==> config.mk <==
export PLATFORM = ihp-sg13g2
export DESIGN_NAME = round_referee_flat
export DESIGN_NICKNAME = d
export VERILOG_FILES = /design/src/rtl/round_referee_if.sv /design/src/rtl/round_referee.sv /design/src/flat_wrapper.sv
export SDC_FILE = /design/constraint.sdc
export NUM_CORES = 1
export LEC_CHECK = 0
export BUFFER_PORTS_ARGS = -buffer_cell sg13g2_buf_2
export CORE_ASPECT_RATIO = 1.25
export CORE_MARGIN = 22
export CORE_UTILIZATION = 50
export CTS_CLUSTER_DIAMETER = 120
export CTS_CLUSTER_SIZE = 4
export DETAILED_ROUTE_END_ITERATION = 12
export HOLD_SLACK_MARGIN = 0.05
export PLACE_DENSITY = 0.77
export SYNTH_ARGS = -nofsm -noshare
export SYNTH_HDL_FRONTEND = slang
export SYNTH_SLANG_ARGS = --single-unit
==> constraint.sdc <==
create_clock -name clk -period 1.3 [get_ports clk]
set_input_delay 0.13 -clock clk [delete_from_list [all_inputs] [get_ports clk]]
set_output_delay 0.13 -clock clk [all_outputs]
set_load 0.1 [all_outputs]
==> src/rtl/round_referee_if.sv <==
// Round interface: button pads and game state in, arbitration result out.
interface round_referee_if;
    logic pbl;
    logic pbr;
    logic game_over;
    logic winrnd;
    logic right;
    logic tie;
    logic leds_on;

    modport master (
        input  pbl,
        input  pbr,
        input  game_over,
        output winrnd,
        output right,
        output tie,
        output leds_on
    );

    modport slave (
        output pbl,
        output pbr,
        output game_over,
        input  winrnd,
        input  right,
        input  tie,
        input  leds_on
    );
endinterface

==> src/rtl/round_referee.sv <==
// Tug-of-war round controller: random dark wait, go-LED, first-push arbitration.
module round_referee #(
    parameter logic [15:0] MIN_WAIT   = 16'd64,
    parameter int unsigned RAND_SHIFT = 2,
    parameter logic [15:0] ON_TIMEOUT = 16'd1000
) (
    input  logic            clk,
    input  logic            rst,
    round_referee_if.master bus
);

    typedef enum logic [2:0] {
        S_RELEASE,
        S_DARK,
        S_LIT,
        S_REPORT,
        S_HOLD
    } state_t;

    state_t      state;
    state_t      state_n;

    logic [1:0]  l_sync;
    logic [1:0]  r_sync;
    logic        l_dly;
    logic        r_dly;
    logic        l_high;
    logic        r_high;
    logic        ev_l;
    logic        ev_r;
    logic        ev_any;
    logic        arb_right;
    logic        arb_tie;

    logic [7:0]  lfsr;
    logic        lfsr_fb;
    logic [15:0] rand_ext;
    logic [16:0] load_sum;
    logic [15:0] load_val;

    logic [15:0] cnt;
    logic [15:0] cnt_n;

    logic        winrnd_q;
    logic        right_q;
    logic        tie_q;
    logic        leds_q;
    logic        winrnd_n;
    logic        right_n;
    logic        tie_n;
    logic        leds_n;

    // Two flops against metastability, one more to find the rising edge.
    always_ff @(posedge clk or posedge rst) begin
        if (rst) begin
            l_sync <= 2'b00;
            r_sync <= 2'b00;
            l_dly  <= 1'b0;
            r_dly  <= 1'b0;
        end else begin
            l_sync <= {l_sync[0], bus.pbl};
            r_sync <= {r_sync[0], bus.pbr};
            l_dly  <= l_sync[1];
            r_dly  <= r_sync[1];
        end
    end

    assign l_high    = l_sync[1];
    assign r_high    = r_sync[1];
    assign ev_l      = l_high & ~l_dly;
    assign ev_r      = r_high & ~r_dly;
    assign ev_any    = ev_l | ev_r;
    assign arb_right = ev_r & ~ev_l;
    assign arb_tie   = ev_r & ev_l;

    assign lfsr_fb = lfsr[7] ^ lfsr[5] ^ lfsr[4] ^ lfsr[3];

    always_ff @(posedge clk or posedge rst) begin
        if (rst) begin
            lfsr <= 8'hA5;
        end else begin
            lfsr <= {lfsr[6:0], lfsr_fb};
        end
    end

    // Dark interval load, clamped rather than wrapping to a short wait.
    assign rand_ext = {8'b0, lfsr} << RAND_SHIFT;
    assign load_sum = {1'b0, MIN_WAIT} + {1'b0, rand_ext};
    assign load_val = load_sum[16] ? 16'hFFFF : load_sum[15:0];

    always_ff @(posedge clk or posedge rst) begin
        if (rst) begin
            state <= S_RELEASE;
            cnt   <= 16'd0;
        end else begin
            state <= state_n;
            cnt   <= cnt_n;
        end
    end

    always_comb begin
        state_n  = state;
        cnt_n    = cnt;
        winrnd_n = 1'b0;
        right_n  = right_q;
        tie_n    = tie_q;
        leds_n   = leds_q;
        unique case (state)
            S_RELEASE: begin
                leds_n = 1'b0;
                if (bus.game_over) begin
                    state_n = S_HOLD;
                end else if (!l_high && !r_high) begin
                    state_n = S_DARK;
                    cnt_n   = load_val;
                end
            end
            S_DARK: begin
                leds_n = 1'b0;
                if (bus.game_over) begin
                    state_n = S_HOLD;
                end else if (ev_any) begin
                    state_n  = S_REPORT;
                    winrnd_n = 1'b1;
                    right_n  = arb_right;
                    tie_n    = arb_tie;
                end else if (cnt == 16'd0) begin
                    state_n = S_LIT;
                    cnt_n   = ON_TIMEOUT;
                    leds_n  = 1'b1;
                end else begin
                    cnt_n = cnt - 16'd1;
                end
            end
            S_LIT: begin
                leds_n = 1'b1;
                if (bus.game_over) begin
                    state_n = S_HOLD;
                    leds_n  = 1'b0;
                end else if (ev_any) begin
                    state_n  = S_REPORT;
                    winrnd_n = 1'b1;
                    right_n  = arb_right;
                    tie_n    = arb_tie;
                end else if (cnt == 16'd0) begin
                    state_n = S_RELEASE;
                    leds_n  = 1'b0;
                end else begin
                    cnt_n = cnt - 16'd1;
                end
            end
            S_REPORT: begin
                leds_n  = 1'b0;
                state_n = bus.game_over ? S_HOLD : S_RELEASE;
            end
            S_HOLD: begin
                leds_n = 1'b0;
                if (!bus.game_over) begin
                    state_n = S_RELEASE;
                end
            end
            default: begin
                state_n = S_RELEASE;
                leds_n  = 1'b0;
            end
        endcase
    end

    always_ff @(posedge clk or posedge rst) begin
        if (rst) begin
            winrnd_q <= 1'b0;
            right_q  <= 1'b0;
            tie_q    <= 1'b0;
            leds_q   <= 1'b0;
        end else begin
            winrnd_q <= winrnd_n;
            right_q  <= right_n;
            tie_q    <= tie_n;
            leds_q   <= leds_n;
        end
    end

    assign bus.winrnd  = winrnd_q;
    assign bus.right   = right_q;
    assign bus.tie     = tie_q;
    assign bus.leds_on = leds_q;

endmodule

==> src/flat_wrapper.sv <==
// flat-port wrapper written by rule: the top's interface ports become plain ports
module round_referee_flat 
#(
    parameter logic [15:0] MIN_WAIT   = 16'd64,
    parameter int unsigned RAND_SHIFT = 2,
    parameter logic [15:0] ON_TIMEOUT = 16'd1000
)
  (clk, rst, bus_pbl, bus_pbr, bus_game_over, bus_winrnd, bus_right, bus_tie, bus_leds_on);
  round_referee_if bus_i ();
  input  logic clk;
  input  logic rst;
  input wire logic [$bits(bus_i.pbl)-1:0] bus_pbl;
  input wire logic [$bits(bus_i.pbr)-1:0] bus_pbr;
  input wire logic [$bits(bus_i.game_over)-1:0] bus_game_over;
  output wire logic [$bits(bus_i.winrnd)-1:0] bus_winrnd;
  output wire logic [$bits(bus_i.right)-1:0] bus_right;
  output wire logic [$bits(bus_i.tie)-1:0] bus_tie;
  output wire logic [$bits(bus_i.leds_on)-1:0] bus_leds_on;
  assign bus_i.pbl = bus_pbl;
  assign bus_i.pbr = bus_pbr;
  assign bus_i.game_over = bus_game_over;
  assign bus_winrnd = bus_i.winrnd;
  assign bus_right = bus_i.right;
  assign bus_tie = bus_i.tie;
  assign bus_leds_on = bus_i.leds_on;
  round_referee #(.MIN_WAIT(MIN_WAIT), .RAND_SHIFT(RAND_SHIFT), .ON_TIMEOUT(ON_TIMEOUT)) u_core (.clk(clk), .rst(rst), .bus(bus_i));
endmodule
==> results by group, run 1 <==
Outcome
  – Outcome: finished clean

Synthesis
  – Most frequent cells after synthesis: 37 x dfrbpq_1, 28 x o21ai_1, 17 x a21oi_1
  – Synth Instances: approximately 180
  – Most frequent cell after synthesis: dfrbpq_1
  – Mapped cell area: 3210 um2
  – Post-Syn Area per Cell: ~18 um2
  – Share of the synthesized area in the top cell type: between 50% and 60%
  – Sequential-to-total area share from yosys stat: ~56%
  – Unique masters post-synth: 28
  – Area contributors post-synth: dfrbpq_1 56%, o21ai_1 7.9%, a21oi_1 4.8%, nor2_1 2.7%, a21o_1 2.4%
  – Post-synth top area cell: dfrbpq_1
  – Main synth FF type: dfrbpq_1
  – Syn nets: approximately 180
  – Synth Warn #: 1
  – Yosys reg bits: 37

Floorplanning
  – Core Footprint: a little over 6000 um2
  – Die W: between 100 and 150 um
  – Initial Utilization: between 50% and 60%
  – Rows: 23
  – DIE HEIGHT: 134 um
  – Die ar.: ~15000 um2
  – TAP cells: 0
  – Io pins: 9

Critical path
  – FF-to-FF End: u_core.cnt[4]$_DFFE_PP0P_
  – CP Class: flop to flop
  – Critical Path RT: about 1.4 ns
  – R2R Path Start: u_core.state[2]$_DFFE_PP0P_
  – Register-to-register setup slack: 0.08 ns
  – Crit start category: flop
  – Worst path most repeated cell: o21ai_1
  – Worst Setup End Kind: flop
  – Slowest cell on crit path: a21o_2
  – Critical Path AT: between 1 and 1.5 ns
  – CP Max Fanout: 8
  – CP peak stage delay: 0.22 ns
  – Worst-path cell chain: or2_1 -> a21o_1 -> nand3b_1 -> a21o_2 -> buf_8 -> o21ai_1 -> o21ai_1
  – R2r worst-path depth: 7

Finish
  – Area Overhead vs Synth: 12.3%
  – Fin cells: about 220
  – Antenna Cells: 0
  – Nets: about 230
  – Layout cell share with drive strength beyond 1: ~13%

Min path
  – Worst Hold Depth: 3
  – Worst Hold End: u_core.bus.leds_on$_DFF_PP0_
  – HP Start: bus_game_over
  – Min-delay worst type: input port to flop

Route
  – Post-Route WL: 4.96 mm
  – DRT antenna net count: 0
  – DR vias: between 1000 and 1500
  – Starting DRT DRC Count: approximately 70
  – Routed wire per std cell: ~22 um
  – Vias per cell: about 6.4
  – Router iterations before antenna repair: 4
  – # DRC: 0

Clock network
  – CTS sink cnt: 37
  – Worst skew pair latency: 0.22 ns
  – Depth of the CTS H-tree: 3
  – CTS root buf: buf_4
  – CTS max path bufs: 2
  – CTS tree: built
  – Worst-path clk slew: approximately 0.040 ns
  – Cts bufs inserted: 9

Timing
  – Final setup violating endpoints: 0
  – Top achievable clock speed: about 820 MHz
  – Tmin final: about 1.2 ns
  – Clk_skew: approximately 0.0037 ns
  – Transition time of the tightest slew-check pin: between 0.2 and 0.25 ns
  – Max-fanout violation count: 0
  – Final slew viol count: 0
  – Max_slew headroom: between 90% and 100%
  – Final hold viol count: 0
  – Tcrit/Tclk final: a little over nine tenths
  – Hold Slack: between 0.1 and 0.15 ns

Power and ir drop
  – Max VDD drop: about 0.010 V
  – P_leak: 0.185 uW
  – PD cells: between 600 and 700 nW/um2

Global routing
  – Vias in the first global route: 1371
  – Antenna violations before repair: 0
  – GRT Total Usage: between 4 and 5%
  – First-pass GRT wire length: ~8 mm
  – Grt total ovfl: 0
  – Largest net degree at the start of global routing: 9

Placement
  – Dpl hpwl: 3.68 mm
  – Placed Cells: ~200
  – Placer Congestion: ~0.48
  – I/O Buffers: 8

Job
  – Maxcap violations: 0
==> cells in the final DEF (no fill, tap or decap) <==
cell type	instances
a21o_1	6
a21o_2	1
a21oi_1	17
a221oi_1	1
a22oi_1	5
and2_1	5
and3_1	1
and3_2	1
buf_1	26
buf_2	10
buf_4	10
buf_8	1
dfrbpq_1	36
dfrbpq_2	1
dlygate4sd3_1	3
inv_1	14
mux2_1	2
nand2_1	7
nand2b_1	2
nand2b_2	1
nand3_1	3
nand3b_1	3
nor2_1	12
nor2b_1	5
nor3_1	4
nor4_1	2
nor4_2	3
o21ai_1	28
or2_1	4
or4_1	1
xnor2_1	5
xor2_1	1
==> registers in the layout, indices dropped and copies added, names as in the netlist <==
signal              count
u_core.cnt             16
u_core.lfsr             8
u_core.state            3
u_core.l_sync           2
u_core.r_sync           2
u_core.bus.leds_on      1
u_core.bus.right        1
u_core.bus.tie          1
u_core.bus.winrnd       1
u_core.l_dly            1
u_core.r_dly            1
==> where the power goes <==
group / switching (uW) / internal [uW]
clock network: 257 / 260
registers: 61.8 / 1650
logic: 173 / 101
total: 492 / 2020
==> metrics by stage <==
stage / area [um2] / total power (uW) / TNS [ns] / worst slack (ns) / utilization, %
2_1_floorplan: 3210 / 1900 / 0 / 0.0523 / -
3_3_place_gp: 3360 / 1970 / 0 / 0.0876 / 54.0
3_5_place_dp: 3360 / 1990 / 0 / 0.0290 / 54.0
4_1_cts: 3550 / 2500 / 0 / 0.0145 / 57.1
5_1_grt: 3610 / 2600 / -0.0110 / -0.00564 / 58.0
6_report: 3610 / 2510 / 0 / 0.0793 / 58.0
==> worst max-delay path by stage <==
stage                           startpoint                           end  slack, ns
2_1_floorplan    u_core.cnt[5]$_DFFE_PP0P_     u_core.cnt[2]$_DFFE_PP0P_       0.05
3_3_place_gp     u_core.cnt[5]$_DFFE_PP0P_    u_core.cnt[12]$_DFFE_PP0P_       0.09
3_5_place_dp     u_core.cnt[5]$_DFFE_PP0P_  u_core.bus.leds_on$_DFF_PP0_       0.03
4_1_cts          u_core.cnt[5]$_DFFE_PP0P_     u_core.cnt[4]$_DFFE_PP0P_       0.01
5_1_grt        u_core.state[2]$_DFFE_PP0P_     u_core.cnt[8]$_DFFE_PP0P_     -0.006
6_report       u_core.state[2]$_DFFE_PP0P_     u_core.cnt[4]$_DFFE_PP0P_       0.08
==> layout make-up <==
| class | count | area, um2 |
|---|---|---|
| fillers | 317 | 2610 |
| flip-flops and latches | 37 | 1810 |
| multi-input cells | 120 | 1220 |
| repair buffers | 41 | 367 |
| clock buffers | 9 | 131 |
| inverters | 11 | 59.9 |
| clock inverters | 3 | 16.3 |
==> per-layer routing <==
| metal | track usage, % | up-vias | wire [um] |
|---|---|---|---|
| Metal2 | 13.4 | 625 | 2840 |
| Metal3 | 6.41 | 47 | 1910 |
| Metal5 | 0 | - | 15 |
| Metal1 | - | 735 | - |
| Metal4 | 0.189 | 2 | 203 |
==> what timing repair did <==
action                                  CTS  global route
endpoints found under the setup margin    0            13
setup buffers                             0             3
hold buffers                              3             0
gates resized for setup                   0             5
hold endpoints to repair                  3             0
==> cell families (layout without fill, tap and decap cells) <==
group | count (synthesis) | in the layout | share of synthesized area [%]
AOI/OAI and AO/OA | 58 | 58 | 17.7
and+or+nand+nor | 54 | 54 | 15.5
DFF | 37 | 37 | 56.4
buffers and inverters | 19 | 64 | 6.50
xor gates and xnor gates | 6 | 6 | 2.71
muxes | 2 | 2 | 1.13
==> worst max-delay path: cells and delay by family (launching register included) <==
kind / cells / cell delay [ns]
flip-flops: 1 / 0.18
buffers and inverters: 1 / 0.10
AND/OR/NAND/NOR: 2 / 0.31
AO/OA/AOI/OAI: 4 / 0.51
(Power assumes the default switching activity.)
==> inputs of run 2 (changes only) <==
- SETUP_SLACK_MARGIN: not set -> 0.5
==> results by group, run 2 (synthesized netlist as in run 1, its figures left out) <==
Route
  – # DRC: 0
  – DR vias: roughly 1600
  – Routed wire per std cell: approximately 24 um
  – Starting DRT DRC Count: 140
  – Routed length on Metal2: between 3 and 4 mm
  – DRT antenna net count: 0
  – Vias per cell: around 6.3
  – WL Metal3: 2.23 mm
  – Post-Route WL: a little under 6 mm
  – Router iterations before antenna repair: 4
  – Metal4 wire len: 393 um

Critical path
  – R2r worst-path depth: 7
  – Critical Path AT: 1.35 ns
  – CP Class: flop to flop
  – Critical Path RT: about 1.4 ns
  – Worst Setup End Kind: flop
  – Crit start category: flop
  – CP Max Fanout: 5

Floorplanning
  – Initial Utilization: between 50% and 60%
  – TAP cells: 0
  – Core Footprint: between 6000 and 7000 um2
  – DIE HEIGHT: 134 um
  – Rows: 23
  – Die ar.: ~15000 um2
  – Io pins: 9
  – Die W: around 120 um

Timing
  – Transition time of the tightest slew-check pin: roughly 0.22 ns
  – Max-fanout violation count: 0
  – Final setup margin: between 0.05 and 0.06 ns
  – Clk_skew: roughly 0.0047 ns
  – Final hold viol count: 0
  – Unrepaired setup endpoints after global routing: yes
  – Final setup violating endpoints: 0
  – Max_slew headroom: between 90% and 100%
  – Final slew viol count: 0
  – Top achievable clock speed: about 800 MHz
  – Tcrit/Tclk final: between 90% and 100%
  – Total Neg Setup Slack: 0 ns
  – Tmin final: roughly 1.2 ns

Finish
  – Commonest cells after routing, fill and taps aside: 44 x buf_1, 28 x o21ai_1, 28 x dfrbpq_1
  – Area Overhead vs Synth: 21.9%
  – Commonest non-fill, non-tap cell in the layout: buf_1
  – Max reg flops: 16
  – Layout cell share with drive strength beyond 1: between 20% and 30%
  – Antenna Cells: 0
  – Fin cells: approximately 250
  – Top reg by flops: u_core.cnt
  – Largest registers: u_core.cnt (16), u_core.lfsr (8), u_core.state (3)
  – Nets: around 250

Clock network
  – CTS root buf: buf_4
  – Worst skew pair latency: roughly 0.22 ns
  – CTS tree: built
  – Depth of the CTS H-tree: 3
  – CTS sink cnt: 37
  – Cts bufs inserted: 9
  – Worst-path clk slew: roughly 0.04 ns
  – CTS max path bufs: 2

Placement
  – Dpl hpwl: 3.86 mm
  – I/O Buffers: 8
  – Placer Congestion: 0.488
  – Placed Cells: 197
  – Dpl ws: roughly 0.014 ns

Global routing
  – GRT Total Usage: under 10%
  – First-pass GRT wire length: just over 9 mm
  – Antenna violations before repair: 0
  – Grt total ovfl: 0
  – Vias in the first global route: about 1500
  – Largest net degree at the start of global routing: 9

Power and ir drop
  – Pwr Total: 2570 uW
  – PD cells: around 660 nW/um2
  – Max VDD drop: 0.00455 V
  – P_leak: about 0.17 uW

Min path
  – Worst Hold Depth: 2
  – Min-delay worst type: input port to flop

Job
  – Maxcap violations: 0

Outcome
  – Outcome: finished clean
==> run 2: cell count changes in the layout (fill, tap and decap cells not counted), sizes merged <==
cell and change:
dlygate4sd3 -1, buf +27
==> run 2: path summary, 6_finish.rpt <==
path,startpoint,endpoint,slack [ns]
min,bus_game_over,u_core.state[2]$_DFFE_PP0P_,0.08
max,u_core.cnt[7]$_DFFE_PP0P_,u_core.cnt[14]$_DFFE_PP0P_,0.05
min in group asynchronous,rst,u_core.lfsr[1]$_DFF_PP0_,0.16
max in group asynchronous,rst,u_core.bus.right$_DFFE_PP0P_,0.77
max reg2reg,u_core.cnt[7]$_DFFE_PP0P_,u_core.cnt[14]$_DFFE_PP0P_,0.05
min reg2reg,u_core.l_sync[0]$_DFF_PP0_,u_core.l_sync[1]$_DFF_PP0_,0.19
==> run 2: per-layer routing <==
metal / up-vias / part of all wire [%] / GRT usage [%]
Metal5: - / 0.68 / 0
Metal1: 786 / - / -
Metal4: 2 / 6.7 / 0.977
Metal3: 71 / 38 / 7.28
Metal2: 698 / 55 / 13.9
==> run 2: layout make-up <==
class | instances | area, um2
multi-input cells | 120 | 1260
fillers | 305 | 2300
inverters | 11 | 61.7
flip-flops and latches | 37 | 1830
clock buffers | 9 | 131
repair buffers | 67 | 617
clock inverters | 3 | 16.3
==> run 2: power breakdown <==
group	internal (uW)	switching, uW
registers	1670	56.6
clock network	260	251
logic	130	205
total	2060	513
==> run 2: timing repair <==
action | in CTS | in global routing
hold endpoints to repair | 2 | 0
hold buffers | 2 | 0
resized for setup | 17 | 14
setup buffers | 24 | 12
gates cloned | 0 | 0
pin swaps | 8 | 8
setup endpoints to repair | 22 | 23
==> run 2: worst max-delay path, stage by stage (launching register included) <==
cell and delay, ns:
dfrbpq_2 0.19, nor4_2 0.18, and2_1 0.14, and3_2 0.16
buf_1 0.09, a21oi_2 0.10, a21o_1 0.14, mux2_1 0.12
==> run 2: through the flow <==
step / hold slack, ns / util (%) / area (um2)
after floorplan: 0.162 / - / 3250
after global placement: 0.185 / 53.3 / 3310
after detailed placement: 0.184 / 53.3 / 3310
after CTS: 0.0574 / 60.0 / 3730
after global routing: 0.0712 / 63.0 / 3920
final: 0.0844 / 63.0 / 3920
